File: src/rtl/paddle_if.sv
// Paddle emulator signal bundle: board keys and core sync in, paddle comparator lines
// and positions out.
interface paddle_if;
  logic [3:0] keys;
  logic       hsync;
  logic       vsync;
  logic       hpaddle;
  logic       vpaddle;
  logic [7:0] hpos;
  logic [7:0] vpos;

  modport master (
    output keys,
    output hsync,
    output vsync,
    input  hpaddle,
    input  vpaddle,
    input  hpos,
    input  vpos
  );

  modport slave (
    input  keys,
    input  hsync,
    input  vsync,
    output hpaddle,
    output vpaddle,
    output hpos,
    output vpos
  );
endinterface

File: src/rtl/paddle_emulator.sv
// Keyboard-driven paddle emulator: keys move two positions once per frame and the paddle
// lines rise once the scanline count reaches them. Optional PADDLE_ACCEL_EN adds hold accel.
module paddle_emulator #(
  parameter logic [7:0] POS_MIN  = 8'd0,
  parameter logic [7:0] POS_MAX  = 8'd239,
  parameter logic [7:0] POS_INIT = 8'd128
) (
  input logic     clk,
  input logic     reset,
  paddle_if.slave pad
);

  logic [3:0] key_meta, key_sync;
  logic       hs_d1, hs_d2, vs_d1, vs_d2;
  logic       hs_rise, vs_rise;
  logic [9:0] line_cnt, line_cnt_nxt;
  logic [7:0] hpos, hpos_nxt, vpos, vpos_nxt;
  logic       hpaddle, vpaddle;
  logic [2:0] hstep, vstep;

  // Clamping is done in 9 bits so an up/down step can never wrap the 8-bit position.
  function automatic logic [7:0] next_pos(input logic [7:0] pos, input logic up,
                                          input logic dn, input logic [2:0] step);
    logic [8:0] sum;
    logic [8:0] diff;
    sum      = {1'b0, pos} + {6'd0, step};
    diff     = {1'b0, pos} - {6'd0, step};
    next_pos = pos;
    if (up && !dn) begin
      next_pos = (sum > {1'b0, POS_MAX}) ? POS_MAX : sum[7:0];
    end else if (dn && !up) begin
      next_pos = (diff[8] || (diff[7:0] < POS_MIN)) ? POS_MIN : diff[7:0];
    end
  endfunction

  always_ff @(posedge clk or posedge reset) begin
    if (reset) begin
      key_meta <= '0;
      key_sync <= '0;
      hs_d1    <= 1'b0;
      hs_d2    <= 1'b0;
      vs_d1    <= 1'b0;
      vs_d2    <= 1'b0;
    end else begin
      key_meta <= pad.keys;
      key_sync <= key_meta;
      hs_d1    <= pad.hsync;
      hs_d2    <= hs_d1;
      vs_d1    <= pad.vsync;
      vs_d2    <= vs_d1;
    end
  end

  assign hs_rise = hs_d1 & ~hs_d2;
  assign vs_rise = vs_d1 & ~vs_d2;

  // vsync takes priority so a coincident hsync edge still starts the frame at line 0.
  always_comb begin
    line_cnt_nxt = line_cnt;
    if (vs_rise) begin
      line_cnt_nxt = '0;
    end else if (hs_rise && (line_cnt != 10'd1023)) begin
      line_cnt_nxt = line_cnt + 10'd1;
    end
  end

`ifdef PADDLE_ACCEL_EN
  logic [2:0] hcnt, hcnt_nxt, vcnt, vcnt_nxt;
  logic       hdir, hdir_nxt, vdir, vdir_nxt;

  // Returns {dir, cnt}; dir is 1 for up. A zero count marks the start of a fresh hold.
  function automatic logic [3:0] next_hold(input logic [2:0] cnt, input logic dir,
                                           input logic up, input logic dn);
    next_hold = {dir, 3'd0};
    if (up ^ dn) begin
      if (cnt == 3'd0) begin
        next_hold = {up, 3'd1};
      end else if (dir != up) begin
        next_hold = {up, 3'd0};
      end else begin
        next_hold = {dir, (cnt == 3'd7) ? 3'd7 : cnt + 3'd1};
      end
    end
  endfunction

  // Fast steps only continue an unbroken hold in the same direction.
  function automatic logic [2:0] step_for(input logic [2:0] cnt, input logic dir,
                                          input logic up);
    step_for = ((cnt == 3'd7) && (dir == up)) ? 3'd4 : 3'd1;
  endfunction

  always_comb begin
    hcnt_nxt = hcnt;
    hdir_nxt = hdir;
    vcnt_nxt = vcnt;
    vdir_nxt = vdir;
    if (vs_rise) begin
      {hdir_nxt, hcnt_nxt} = next_hold(hcnt, hdir, key_sync[1], key_sync[0]);
      {vdir_nxt, vcnt_nxt} = next_hold(vcnt, vdir, key_sync[3], key_sync[2]);
    end
  end

  assign hstep = step_for(hcnt, hdir, key_sync[1]);
  assign vstep = step_for(vcnt, vdir, key_sync[3]);

  always_ff @(posedge clk or posedge reset) begin
    if (reset) begin
      hcnt <= '0;
      hdir <= 1'b0;
      vcnt <= '0;
      vdir <= 1'b0;
    end else begin
      hcnt <= hcnt_nxt;
      hdir <= hdir_nxt;
      vcnt <= vcnt_nxt;
      vdir <= vdir_nxt;
    end
  end
`else
  assign hstep = 3'd1;
  assign vstep = 3'd1;
`endif

  always_comb begin
    hpos_nxt = hpos;
    vpos_nxt = vpos;
    if (vs_rise) begin
      hpos_nxt = next_pos(hpos, key_sync[1], key_sync[0], hstep);
      vpos_nxt = next_pos(vpos, key_sync[3], key_sync[2], vstep);
    end
  end

  always_ff @(posedge clk or posedge reset) begin
    if (reset) begin
      line_cnt <= '0;
      hpos     <= POS_INIT;
      vpos     <= POS_INIT;
      hpaddle  <= 1'b0;
      vpaddle  <= 1'b0;
    end else begin
      line_cnt <= line_cnt_nxt;
      hpos     <= hpos_nxt;
      vpos     <= vpos_nxt;
      hpaddle  <= (line_cnt >= {2'b00, hpos});
      vpaddle  <= (line_cnt >= {2'b00, vpos});
    end
  end

  assign pad.hpaddle = hpaddle;
  assign pad.vpaddle = vpaddle;
  assign pad.hpos    = hpos;
  assign pad.vpos    = vpos;

endmodule

File: src/flat_wrapper.sv
// flat-port wrapper written by rule: the top's interface ports become plain ports
module paddle_emulator_flat 
#(
  parameter logic [7:0] POS_MIN  = 8'd0,
  parameter logic [7:0] POS_MAX  = 8'd239,
  parameter logic [7:0] POS_INIT = 8'd128
)
  (clk, reset, pad_keys, pad_hsync, pad_vsync, pad_hpaddle, pad_vpaddle, pad_hpos, pad_vpos);
  paddle_if pad_i ();
  input logic clk;
  input logic reset;
  input wire logic [$bits(pad_i.keys)-1:0] pad_keys;
  input wire logic [$bits(pad_i.hsync)-1:0] pad_hsync;
  input wire logic [$bits(pad_i.vsync)-1:0] pad_vsync;
  output wire logic [$bits(pad_i.hpaddle)-1:0] pad_hpaddle;
  output wire logic [$bits(pad_i.vpaddle)-1:0] pad_vpaddle;
  output wire logic [$bits(pad_i.hpos)-1:0] pad_hpos;
  output wire logic [$bits(pad_i.vpos)-1:0] pad_vpos;
  assign pad_i.keys = pad_keys;
  assign pad_i.hsync = pad_hsync;
  assign pad_i.vsync = pad_vsync;
  assign pad_hpaddle = pad_i.hpaddle;
  assign pad_vpaddle = pad_i.vpaddle;
  assign pad_hpos = pad_i.hpos;
  assign pad_vpos = pad_i.vpos;
  paddle_emulator #(.POS_MIN(POS_MIN), .POS_MAX(POS_MAX), .POS_INIT(POS_INIT)) u_core (.clk(clk), .reset(reset), .pad(pad_i));
endmodule
File: config.mk
export PLATFORM = asap7
export DESIGN_NAME = paddle_emulator_flat
export DESIGN_NICKNAME = d
export VERILOG_FILES = /design/src/rtl/paddle_if.sv /design/src/rtl/paddle_emulator.sv /design/src/flat_wrapper.sv
export SDC_FILE = /design/constraint.sdc
export NUM_CORES = 1
export LEC_CHECK = 0
export BUFFER_PORTS_ARGS = -buffer_cell BUFx2_ASAP7_75t_R
export CORE_MARGIN = 3
export CORE_UTILIZATION = 45
export CORNER = BC
export DETAILED_ROUTE_END_ITERATION = 8
export HOLD_SLACK_MARGIN = 3.0
export SETUP_SLACK_MARGIN = 5.0
export SYNTH_ARGS = -nofsm -noshare
export SYNTH_HDL_FRONTEND = slang
export SYNTH_SLANG_ARGS = --single-unit
File: constraint.sdc
# times in ps, capacitances in fF
create_clock -name clk -period 380 [get_ports clk]
set_input_delay 38 -clock clk [delete_from_list [all_inputs] [get_ports clk]]
set_output_delay 38 -clock clk [all_outputs]
set_load 3 [all_outputs]
==> impl_metrics.tcl, run 1 <==
set metrics [dict create \
    fraction_of_synthesis_flops_using_an_asynchronous_set_or_reset_pin_pct 100 \
    netlist_area_pre_place_um2 38.0 \
    path_class "register to register" \
    ant_diodes 0 \
    place_hpwl_um 619 \
    min_delay_worst_endpoint "u_core.vs_d1" \
    worstPathArrival_ps 241 \
    via_count 2924 \
    unrepaired_setup_endpoints_after_global_routing "false" \
    regToRegSetupSlack_ps 165 \
    groute.usage.overall_pct 4.19 \
    pin_count_of_the_biggest_net_entering_global_routing 31 \
    fp.dieH_um 15.2 \
    timing.setup.tns_ps 0 \
    detail_route.first_pass.iterations 2 \
    worst_r2r_endpoint "u_core.line_cnt[3]" \
    fp-row-count 33 \
    starting_density_of_the_core_pct 46.8 \
    hold-path-cell-count 2 \
    worstSkewPairLatency_ps 40 \
    number_of_global_route_vias_before_repair 2541 \
    routed_via_density 7.05 \
    hold_class "input pin to register" \
    tightestPinTransition_ps 88.9 \
    cts-root-to-sink-buffers 2 \
    routedLengthm2_um 333 \
    placement.io_buffers 25 \
    post-synth-top-count-cell "INVx1_ASAP7_75t_R" \
    design.die.area_um2 231 \
    yosys-top-cells-area "DFFASRHQNx1_ASAP7_75t_R 40%, INVx1_ASAP7_75t_R 5.1%, AO21x1_ASAP7_75t_R 4.6%" \
    power_per_cell_area_nw_per_um2 13000 \
    holdBufCountCts 6 \
    post_place_setup_slack_ps 172 \
    grt_pass1_wl_um 1270 \
    r2r.worst_path.cells 5 \
    post-route-drc-count 0 \
    period_needed_ps 215 \
    timing.slew.headroom_pct 72.2 \
    wl_um 803 \
    cts_max_level 2 \
    worst_r2r_startpoint "u_core.line_cnt[0]" \
    die_wd_um 15.2 \
    ys_ff_latch 40 \
    synth-seq-area-share_pct 39.9 \
    grt_overflow 0 \
    syn-instance-count 286 \
    cts_root_buf "BUFx2_ASAP7_75t_R" \
    synth_top_cell_area_share_pct 39.9 \
    cp_data_required_time_ps 406 \
    routed_wire_length_per_instance_um 1.93 \
    route.top_layer_used "M5" \
    m3RoutedLength_um 377 \
    clock_sink_count 40 \
    finalClockSkew_ps 3.49 \
    yosysUniqueCellTypes 35 \
    ant_nets 0 \
    io-pin-count 26 \
    synthFlopType "DFFASRHQNx1_ASAP7_75t_R" \
    first_iter_violations 79 \
    final_nets 356 \
    crit_path_end_kind "register" \
    crit_fanout 6 \
    path_clk_slew_ps 28 \
    flow.area_growth_from_synthesis_pct 14.9 \
    layout_worst_path_cycle_share_pct 56.6 \
    hp-start "pad_vsync" \
    max-cap-violations 0 \
    core-area_um2 81.3 \
    postCtsSetupRepairBufs 0 \
    globalplace.congestion 0.539 \
    synthesis.yosys.warnings 1 \
    synthesis.area_per_instance_um2 0.133 \
    maximum_ir_drop_on_the_vdd_rail_v 0.00312 \
    timing.final.setup_violations 0 \
    final_number_of_hold_violating_endpoints 0 \
    drive_gt1_share_pct 25.2 \
    max_freq_ghz 4.65 \
    cts_inserted_buffers 5 \
    slew_viol_final 0 \
    run_status "finished clean" \
    synth.top_cells.by_count "44 x INVx1_ASAP7_75t_R, 40 x DFFASRHQNx1_ASAP7_75t_R, 20 x AO21x1_ASAP7_75t_R, 20 x OR3x1_ASAP7_75t_R, 17 x NAND2x1_ASAP7_75t_R" \
    setup.worst_path.start_class "register" \
    cts_tree "done" \
    sum_of_m4_wire_segment_lengths_after_detailed_routing_um 70 \
    post_cts.resized_instances 0 \
    final_critical_path_setup_slack_ps 165 \
    power_leakage_nw 21.2 \
    synth_top_cell_by_area "DFFASRHQNx1_ASAP7_75t_R" \
]
==> how the worst max path moves through the flow <==
stage                                  start            endpoint  slack, ps  depth (start not counted)
after floorplan           u_core.line_cnt[0]  u_core.line_cnt[3]        181                          5
after global placement    u_core.line_cnt[0]  u_core.line_cnt[3]        175                          5
after detailed placement  u_core.line_cnt[0]  u_core.line_cnt[3]        172                          5
after CTS                 u_core.line_cnt[0]  u_core.line_cnt[3]        168                          5
after global routing      u_core.line_cnt[0]  u_core.line_cnt[3]        160                          5
final                     u_core.line_cnt[0]  u_core.line_cnt[3]        165                          5
==> per-stage QoR <==
step	instance area [µm²]	cells	power [mW]	utilization, %	hold slack, ps
floorplan	39.7	325	0.422	-	28.0
global placement	42.1	398	0.454	51.7	31.0
detailed placement	42.1	398	0.454	51.7	31.6
CTS	43.5	412	0.572	53.5	4.80
global route	43.7	415	0.593	53.8	3.30
finish	43.7	415	0.568	53.8	5.98
==> kinds of logic after synthesis <==
family / after synthesis / share of synthesized area (%)
AOI/OAI and AO/OA: 76 / 23.0
xor gates and xnor gates: 8 / 3.37
buffers and inverters: 63 / 9.05
DFF: 40 / 39.9
other: 1 / 0.115
and+or+nand+nor: 98 / 24.6
==> layout make-up <==
class	instances	area (µm²)
Inverter	44	1.92
Sequential cell	40	15.2
Multi-Input combinational cell	182	19.4
Clock buffer	8	1.01
Tie cell	40	1.75
Timing Repair Buffer	35	2.57
Tap cell	66	1.92
Fill cell	472	37.6
==> cell usage in the layout (no fill, tap or decap), drive strengths merged, types with 6 or more instances in the layout <==
cell and count:
AO32 13, DFFASRHQN 40, AND3 11, OA211 8
TIEHI 40, XNOR2 6, AOI21 9, BUF 43
OR4 12, OR3 20, AND2 9, INV 44
AO21 20, OA21 8, NAND2 17, AND4 12
==> power breakdown <==
| group | leakage, nW | switching [mW] | total, mW | internal (mW) |
|---|---|---|---|---|
| clock network | 0.826 | 0.0525 | 0.118 | 0.0652 |
| registers | 4.39 | 0.0512 | 0.203 | 0.151 |
| logic | 16.0 | 0.119 | 0.248 | 0.129 |
==> sequential cells by signal (all words and copies together), names as in the netlist <==
| register | cells |
|---|---|
| u_core.pad.hpaddle | 1 |
| u_core.vs_d2 | 1 |
| u_core.hs_d1 | 1 |
| u_core.pad.hpos | 8 |
| u_core.pad.vpaddle | 1 |
| u_core.line_cnt | 10 |
| u_core.key_sync | 4 |
| u_core.vs_d1 | 1 |
| u_core.pad.vpos | 8 |
| u_core.key_meta | 4 |
| u_core.hs_d2 | 1 |
==> routing by layer <==
metal | global-route usage, % | up-vias
M7 | 0 | -
M3 | 8.00 | 181
M4 | 1.35 | 24
M2 | 9.95 | 1608
M5 | 1.02 | 0
M1 | - | 1111
M6 | 0 | 0
==> worst max-delay path, cell delays in order (launching register included) <==
cell                     delay [ps]
DFFASRHQNx1_ASAP7_75t_R          58
OR5x1_ASAP7_75t_R                41
OR4x2_ASAP7_75t_R                40
NAND2x1_ASAP7_75t_R              18
OR5x1_ASAP7_75t_R                23
AND3x2_ASAP7_75t_R               20
Power figures use the tool's default switching activity.
==> inputs of run 2 (changes only) <==
--- a/config.mk
+++ b/config.mk
@@ -5,6 +5,7 @@
 export SDC_FILE = /design/constraint.sdc
 export NUM_CORES = 1
 export LEC_CHECK = 0
+export ABC_AREA = 1
 export BUFFER_PORTS_ARGS = -buffer_cell BUFx2_ASAP7_75t_R
 export CORE_MARGIN = 3
 export CORE_UTILIZATION = 45
==> constraint.sdc (replaced) <==
# times in ps, capacitances in fF
create_clock -name clk -period 205 [get_ports clk]
set_input_delay 20.5 -clock clk [delete_from_list [all_inputs] [get_ports clk]]
set_output_delay 20.5 -clock clk [all_outputs]
set_load 3 [all_outputs]
==> run 2 against run 1 <==
Effect of this change: non-clock buffer count grew 39; core utilization grew 2.1 points; area after synthesis grew 19%; register-to-register slack lost 150 ps; largest power group unchanged; flip-flop and latch count is the same; wire length grew 6.6%; combinational power grew to 3.2 times the previous value; sequential power grew 89%; fmax grew 12%; critical path depth grew 2; cell count grew 23%; setup slack lost 150 ps.
==> impl_metrics.tcl, run 2 <==
set metrics [dict create \
    multiInputGateArea_um2 25.6 \
    crit_fanout 4 \
    die_wd_um 16.0 \
    synth.top_cells.by_count "45 x INVx1_ASAP7_75t_R, 40 x DFFASRHQNx1_ASAP7_75t_R, 35 x NAND2x1_ASAP7_75t_R" \
    via_count 3013 \
    fraction_of_synthesis_flops_using_an_asynchronous_set_or_reset_pin_pct 100 \
    ant_nets 0 \
    design.die.area_um2 257 \
    fp-row-count 36 \
    tightestPinTransition_ps 87.7 \
    postPlaceCellArea_um2 51.2 \
    unrepaired_setup_endpoints_after_global_routing "true" \
    largest_register_ffs 10 \
    grt_pass1_wl_um 1380 \
    globalplace.congestion 0.533 \
    layout_commonest_cell "BUFx2_ASAP7_75t_R" \
    syn-instance-count 333 \
    cts_root_buf "BUFx2_ASAP7_75t_R" \
    pwr-share-clk_pct 13.2 \
    post_place_setup_slack_ps 12.0 \
    synthesis.yosys.warnings 1 \
    hold_class "input pin to asynchronous set/reset pin" \
    cp_data_required_time_ps 232 \
    comb_power_share_pct 58.7 \
    flow.area_growth_from_synthesis_pct 19.5 \
    first_iter_violations 19 \
    layout_worst_path_cycle_share_pct 93.4 \
    synth_top_cell_area_share_pct 33.4 \
    cts_inserted_buffers 5 \
    fp.dieH_um 16.0 \
    pin_count_of_the_biggest_net_entering_global_routing 18 \
    setup.worst_path.start_class "register" \
    regToRegSetupSlack_ps 14 \
    synthesis.area_per_instance_um2 0.136 \
    starting_density_of_the_core_pct 46.7 \
    final-seq-area_um2 15.2 \
    fillCellCount 576 \
    fin_area_um2 54.2 \
    yosysUniqueCellTypes 34 \
    cts_tree "done" \
    yosys-top-cells-area "DFFASRHQNx1_ASAP7_75t_R 33%, NAND2x1_ASAP7_75t_R 6.8%, AOI21x1_ASAP7_75t_R 6.7%" \
    worst_r2r_endpoint "u_core.pad.hpos[3]" \
    power.sequential.fraction_pct 28.1 \
    worstPathArrival_ps 218 \
    clock_sink_count 40 \
    largest_registers "u_core.line_cnt x10, u_core.pad.hpos x8, u_core.pad.vpos x8" \
    io-pin-count 26 \
    period_needed_ps 191 \
    routed_wire_length_per_instance_um 1.67 \
    placement.io_buffers 25 \
    post-route-drc-count 0 \
    synthFlopType "DFFASRHQNx1_ASAP7_75t_R" \
    drive_gt1_share_pct 35.7 \
    place_hpwl_um 686 \
    max_freq_ghz 5.22 \
    power_per_cell_area_nw_per_um2 25200 \
    timing.slew.headroom_pct 72.6 \
    cts-root-to-sink-buffers 2 \
    internal_power_mw 0.737 \
    detail_route.first_pass.iterations 2 \
    synth_top_cell_by_area "DFFASRHQNx1_ASAP7_75t_R" \
    path_class "register to register" \
    ant_diodes 0 \
    maximum_ir_drop_on_the_vdd_rail_v 0.00912 \
    timing.final.setup_violations 0 \
    finalClockSkew_ps 4.47 \
    slew_viol_final 0 \
    final_critical_path_setup_slack_ps 13.6 \
    run_status "finished clean" \
    max-cap-violations 0 \
    post_cts.resized_instances 0 \
    switching_component_of_the_power_mw 0.628 \
    routed_via_density 5.88 \
    wl_um 856 \
    path_clk_slew_ps 31 \
    grt_overflow 0 \
    final_number_of_hold_violating_endpoints 0 \
    ys_ff_latch 40 \
    worstSkewPairLatency_ps 41 \
    power_leakage_nw 29.6 \
    sum_of_m4_wire_segment_lengths_after_detailed_routing_um 57 \
    switching_share_pct 46.0 \
    groute.usage.overall_pct 4.04 \
    m3RoutedLength_um 435 \
    final_nets 447 \
    largest_register "u_core.line_cnt" \
    netlist_area_pre_place_um2 45.4 \
    number_of_global_route_vias_before_repair 2778 \
    routedLengthm2_um 349 \
    total_power_mw 1.37 \
    core-area_um2 97.1 \
    post-synth-top-count-cell "INVx1_ASAP7_75t_R" \
    worst_r2r_startpoint "u_core.pad.hpos[0]" \
    crit_path_end_kind "register" \
    synth-seq-area-share_pct 33.4 \
    cts_max_level 2 \
    r2r.worst_path.cells 7 \
    timing.setup.tns_ps 0 \
    layout_common_cells "49 x BUFx2_ASAP7_75t_R, 45 x INVx1_ASAP7_75t_R, 40 x DFFASRHQNx1_ASAP7_75t_R, 40 x TIEHIx1_ASAP7_75t_R, 35 x NAND2x1_ASAP7_75t_R" \
]
==> run 2: worst max-delay path by stage <==
stage,end,from
finish,u_core.pad.hpos[3],u_core.pad.hpos[0]
floorplan,u_core.pad.vpos[1],u_core.pad.vpos[3]
CTS,u_core.pad.hpos[3],u_core.pad.hpos[1]
detailed placement,u_core.pad.hpos[2],u_core.pad.hpos[1]
global placement,u_core.pad.hpos[2],u_core.pad.hpos[1]
global route,u_core.pad.hpos[3],u_core.pad.hpos[0]
==> run 2: logic make-up (layout without fill, tap and decap cells) <==
| logic type | Yosys count | in the layout | synth area share [%] |
|---|---|---|---|
| AOI/OAI and AO/OA | 85 | 85 | 21.0 |
| xor gates and xnor gates | 14 | 14 | 4.95 |
| adders and majority gates | 2 | 2 | 0.579 |
| buffers and inverters | 71 | 139 | 9.93 |
| DFF | 40 | 40 | 33.4 |
| other | 1 | 40 | 0.0964 |
| and+or+nand+nor | 120 | 120 | 30.0 |
==> run 2: what timing repair did <==
item                       CTS  global route
hold endpoints to repair    14             0
setup buffers                0            10
setup endpoints to repair    0             8
hold buffers                19             0
==> run 2: power groups by stage <==
stage / sequential, mW / clock [mW] / combinational, mW
floorplan: 0.370 / 0 / 0.657
global placement: 0.391 / 0 / 0.762
detailed placement: 0.393 / 0 / 0.765
CTS: 0.385 / 0.185 / 0.775
global route: 0.388 / 0.192 / 0.846
finish: 0.383 / 0.181 / 0.801
==> run 2: metrics by stage <==
step / cells / util (%) / hold WS, ps
finish: 512 / 55.8 / 5.15
CTS: 502 / 54.9 / 4.06
global route: 512 / 55.8 / 4.00
floorplan: 372 / - / 10.5
detailed placement: 475 / 52.7 / 21.7
global placement: 475 / 52.7 / 21.6
==> run 2: worst max-delay path: stages (launching register included) <==
cell	delay, ps
DFFASRHQNx1_ASAP7_75t_R	60
NAND2x2_ASAP7_75t_R	24
NOR3x2_ASAP7_75t_R	19
NAND3x2_ASAP7_75t_R	16
NOR2x2_ASAP7_75t_R	13
NAND2x1_ASAP7_75t_R	14
AOI21x1_ASAP7_75t_R	15
OAI21x1_ASAP7_75t_R	12
==> run 2: cell type report <==
cell class              count  share of cell area (%)
multi-input cells         221                    47.3
flip-flops and latches     40                    28.0
repair buffers             74                    11.1
inverters                  57                    5.14
well taps                  72                    3.87
tie cells                  40                    3.23
clock buffers               6                    1.10
clock inverters             2                   0.296
==> run 2: layer usage <==
layer / share of wire (%) / vias to the layer above / global-route usage (%)
M1: - / 1221 / -
M2: 41 / 1681 / 8.92
M3: 51 / 92 / 8.30
M4: 6.7 / 19 / 1.47
M5: 1.6 / 0 / 0.762
M6: 0 / 0 / 0
M7: 0 / - / 0
==> inputs of run 3 (changes only) <==
--- a/config.mk
+++ b/config.mk
@@ -12,6 +12,7 @@
 export CORNER = BC
 export DETAILED_ROUTE_END_ITERATION = 8
 export HOLD_SLACK_MARGIN = 3.0
+export PLACE_DENSITY_LB_ADDON = 0.08
 export SETUP_SLACK_MARGIN = 5.0
 export SYNTH_ARGS = -nofsm -noshare
 export SYNTH_HDL_FRONTEND = slang
==> run 3 against run 2 <==
Effect of this change: clock skew fell by 0.32 ps; non-clock buffer count shrank 5; sequential power about the same; clock power about the same; highest routed layer unchanged; fmax shrank 0.43%.
==> impl_metrics.tcl, run 3 (same netlist as run 2, synthesis figures left out) <==
set metrics [dict create \
    unrepaired_setup_endpoints_after_global_routing "false" \
    setup.worst_path.start_class "register" \
    groute.usage.overall_pct 4.04 \
    post-route-drc-count 0 \
    routedLengthm2_um 352 \
    grt_overflow 0 \
    cp_data_required_time_ps 231 \
    cpPeakStageDelay_ps 60 \
    timing.setup.tns_ps 0 \
    cts_inserted_buffers 5 \
    largest_register "u_core.line_cnt" \
    globalplace.congestion 0.539 \
    final.hold.worst_slack_ps 7.60 \
    grt_pass1_wl_um 1400 \
    post_cts.resized_instances 0 \
    m3RoutedLength_um 410 \
    clock_sink_count 40 \
    routed_wire_length_per_instance_um 1.64 \
    via_count 2951 \
    max_freq_ghz 5.20 \
    tightestPinTransition_ps 82.5 \
    sum_of_m4_wire_segment_lengths_after_detailed_routing_um 52 \
    place_hpwl_um 676 \
    maximum_ir_drop_on_the_vdd_rail_v 0.00911 \
    cts_root_buf "BUFx2_ASAP7_75t_R" \
    max-cap-violations 0 \
    final_nets 442 \
    cts_max_level 2 \
    pin_count_of_the_biggest_net_entering_global_routing 23 \
    core-area_um2 97.1 \
    fp.dieH_um 16.0 \
    critical_path.top_delay_family "simple AND/OR/NAND/NOR gates" \
    critical_path_depth 7 \
    cts_tree "done" \
    routed_via_density 5.82 \
    finalClockSkew_ps 4.15 \
    worstSkewPairLatency_ps 41 \
    first_iter_violations 57 \
    design.die.area_um2 257 \
    crit_path_end_kind "register" \
    final_number_of_hold_violating_endpoints 0 \
    worst-path-buf-inv 0 \
    number_of_global_route_vias_before_repair 2813 \
    detail_route.first_pass.iterations 4 \
    layout_worst_path_cycle_share_pct 93.8 \
    r2r.worst_path.cells 7 \
    layout_commonest_cell "BUFx2_ASAP7_75t_R" \
    hold_class "input pin to asynchronous set/reset pin" \
    fillCellCount 549 \
    cp_cell_sequence "NAND2x2 -> NOR3x2 -> NAND3x2 -> NOR2x2 -> NAND2x1 -> AOI21x1 -> OAI21x1" \
    layout_common_cells "49 x BUFx2_ASAP7_75t_R, 45 x INVx1_ASAP7_75t_R, 40 x DFFASRHQNx1_ASAP7_75t_R, 40 x TIEHIx1_ASAP7_75t_R, 35 x NAND2x1_ASAP7_75t_R" \
    die_wd_um 16.0 \
    path_class "register to register" \
    placement.io_buffers 25 \
    worstPathArrival_ps 219 \
    wl_um 834 \
    timing.final.setup_violations 0 \
    io-pin-count 26 \
    drive_gt1_share_pct 34.9 \
    ant_nets 0 \
    largest_register_ffs 10 \
    fp-row-count 36 \
    starting_density_of_the_core_pct 46.7 \
    slew_viol_final 0 \
    crit_fanout 4 \
    power_leakage_nw 29.0 \
    timing.slew.headroom_pct 74.2 \
    period_needed_ps 192 \
    ant_diodes 0 \
    timing.critical_path.slowest_stage_cell "DFFASRHQNx1_ASAP7_75t_R" \
    run_status "finished clean" \
    cts-root-to-sink-buffers 2 \
    power_per_cell_area_nw_per_um2 25100 \
    flow.area_growth_from_synthesis_pct 18.3 \
    largest_registers "u_core.line_cnt x10, u_core.pad.hpos x8, u_core.pad.vpos x8" \
    path_clk_slew_ps 30 \
]
run 3: cell type report:
type | instances | area [µm²] | share of cell area (%)
inverter | 57 | 2.78 | 5.19
tie | 40 | 1.75 | 3.26
timing repair buffer | 69 | 5.45 | 10.2
clock buffer | 6 | 0.598 | 1.11
tap | 72 | 2.10 | 3.91
clock inverter | 2 | 0.160 | 0.299
multi-input combinational | 221 | 25.6 | 47.8
sequential | 40 | 15.2 | 28.3
run 3: path summary, 6_finish.rpt:
path	startpoint	to	slack, ps
worst max-delay path	u_core.pad.hpos[0]	u_core.pad.hpos[3]	13
min in group clk	pad_vsync	u_core.vs_d1	12
max in group asynchronous	reset	u_core.pad.hpos[7]	158
worst min register to register	u_core.key_meta[3]	u_core.key_sync[3]	32
worst max register to register	u_core.pad.hpos[0]	u_core.pad.hpos[3]	13
worst min-delay path	reset	u_core.key_sync[2]	8
run 3: worst min-delay path, cell delays in order:
cell,delay [ps]
BUFx2_ASAP7_75t_R,10
BUFx2_ASAP7_75t_R,12
INVx1_ASAP7_75t_R,6
BUFx3_ASAP7_75t_R,24
run 3: layer usage:
layer	GRT usage (%)	share of wire, %	vias up
M1	-	-	1210
M2	9.10	42	1644
M3	8.18	49	76
M4	1.44	6.2	21
M5	0.777	2.2	0
M6	0	0	0
M7	0	0	-
run 3: what timing repair did:
item,4_1_cts,5_1_grt
setup buffers,0,5
setup endpoints to repair,0,9
hold endpoints to repair,45,0
hold buffers,19,0
run 3: power by group:
part,total [mW],leakage [nW],internal (mW),switching [mW]
Sequential,0.381,4.46,0.301,0.0797
Clock,0.179,0.560,0.0725,0.106
Combinational,0.787,24.0,0.351,0.436
Total,1.35,29.0,0.725,0.622
run 3: stage by stage:
stage,setup slack (ps),util (%),std cells,power (mW),cell area [µm²]
6_report,12.8,55.3,507,1.35,53.7
5_1_grt,3.99,55.3,507,1.41,53.7
4_1_cts,6.77,54.8,502,1.34,53.2
3_5_place_dp,12.3,52.6,475,1.16,51.1
3_3_place_gp,13.7,52.6,475,1.15,51.1
2_1_floorplan,20.0,-,372,1.03,47.1
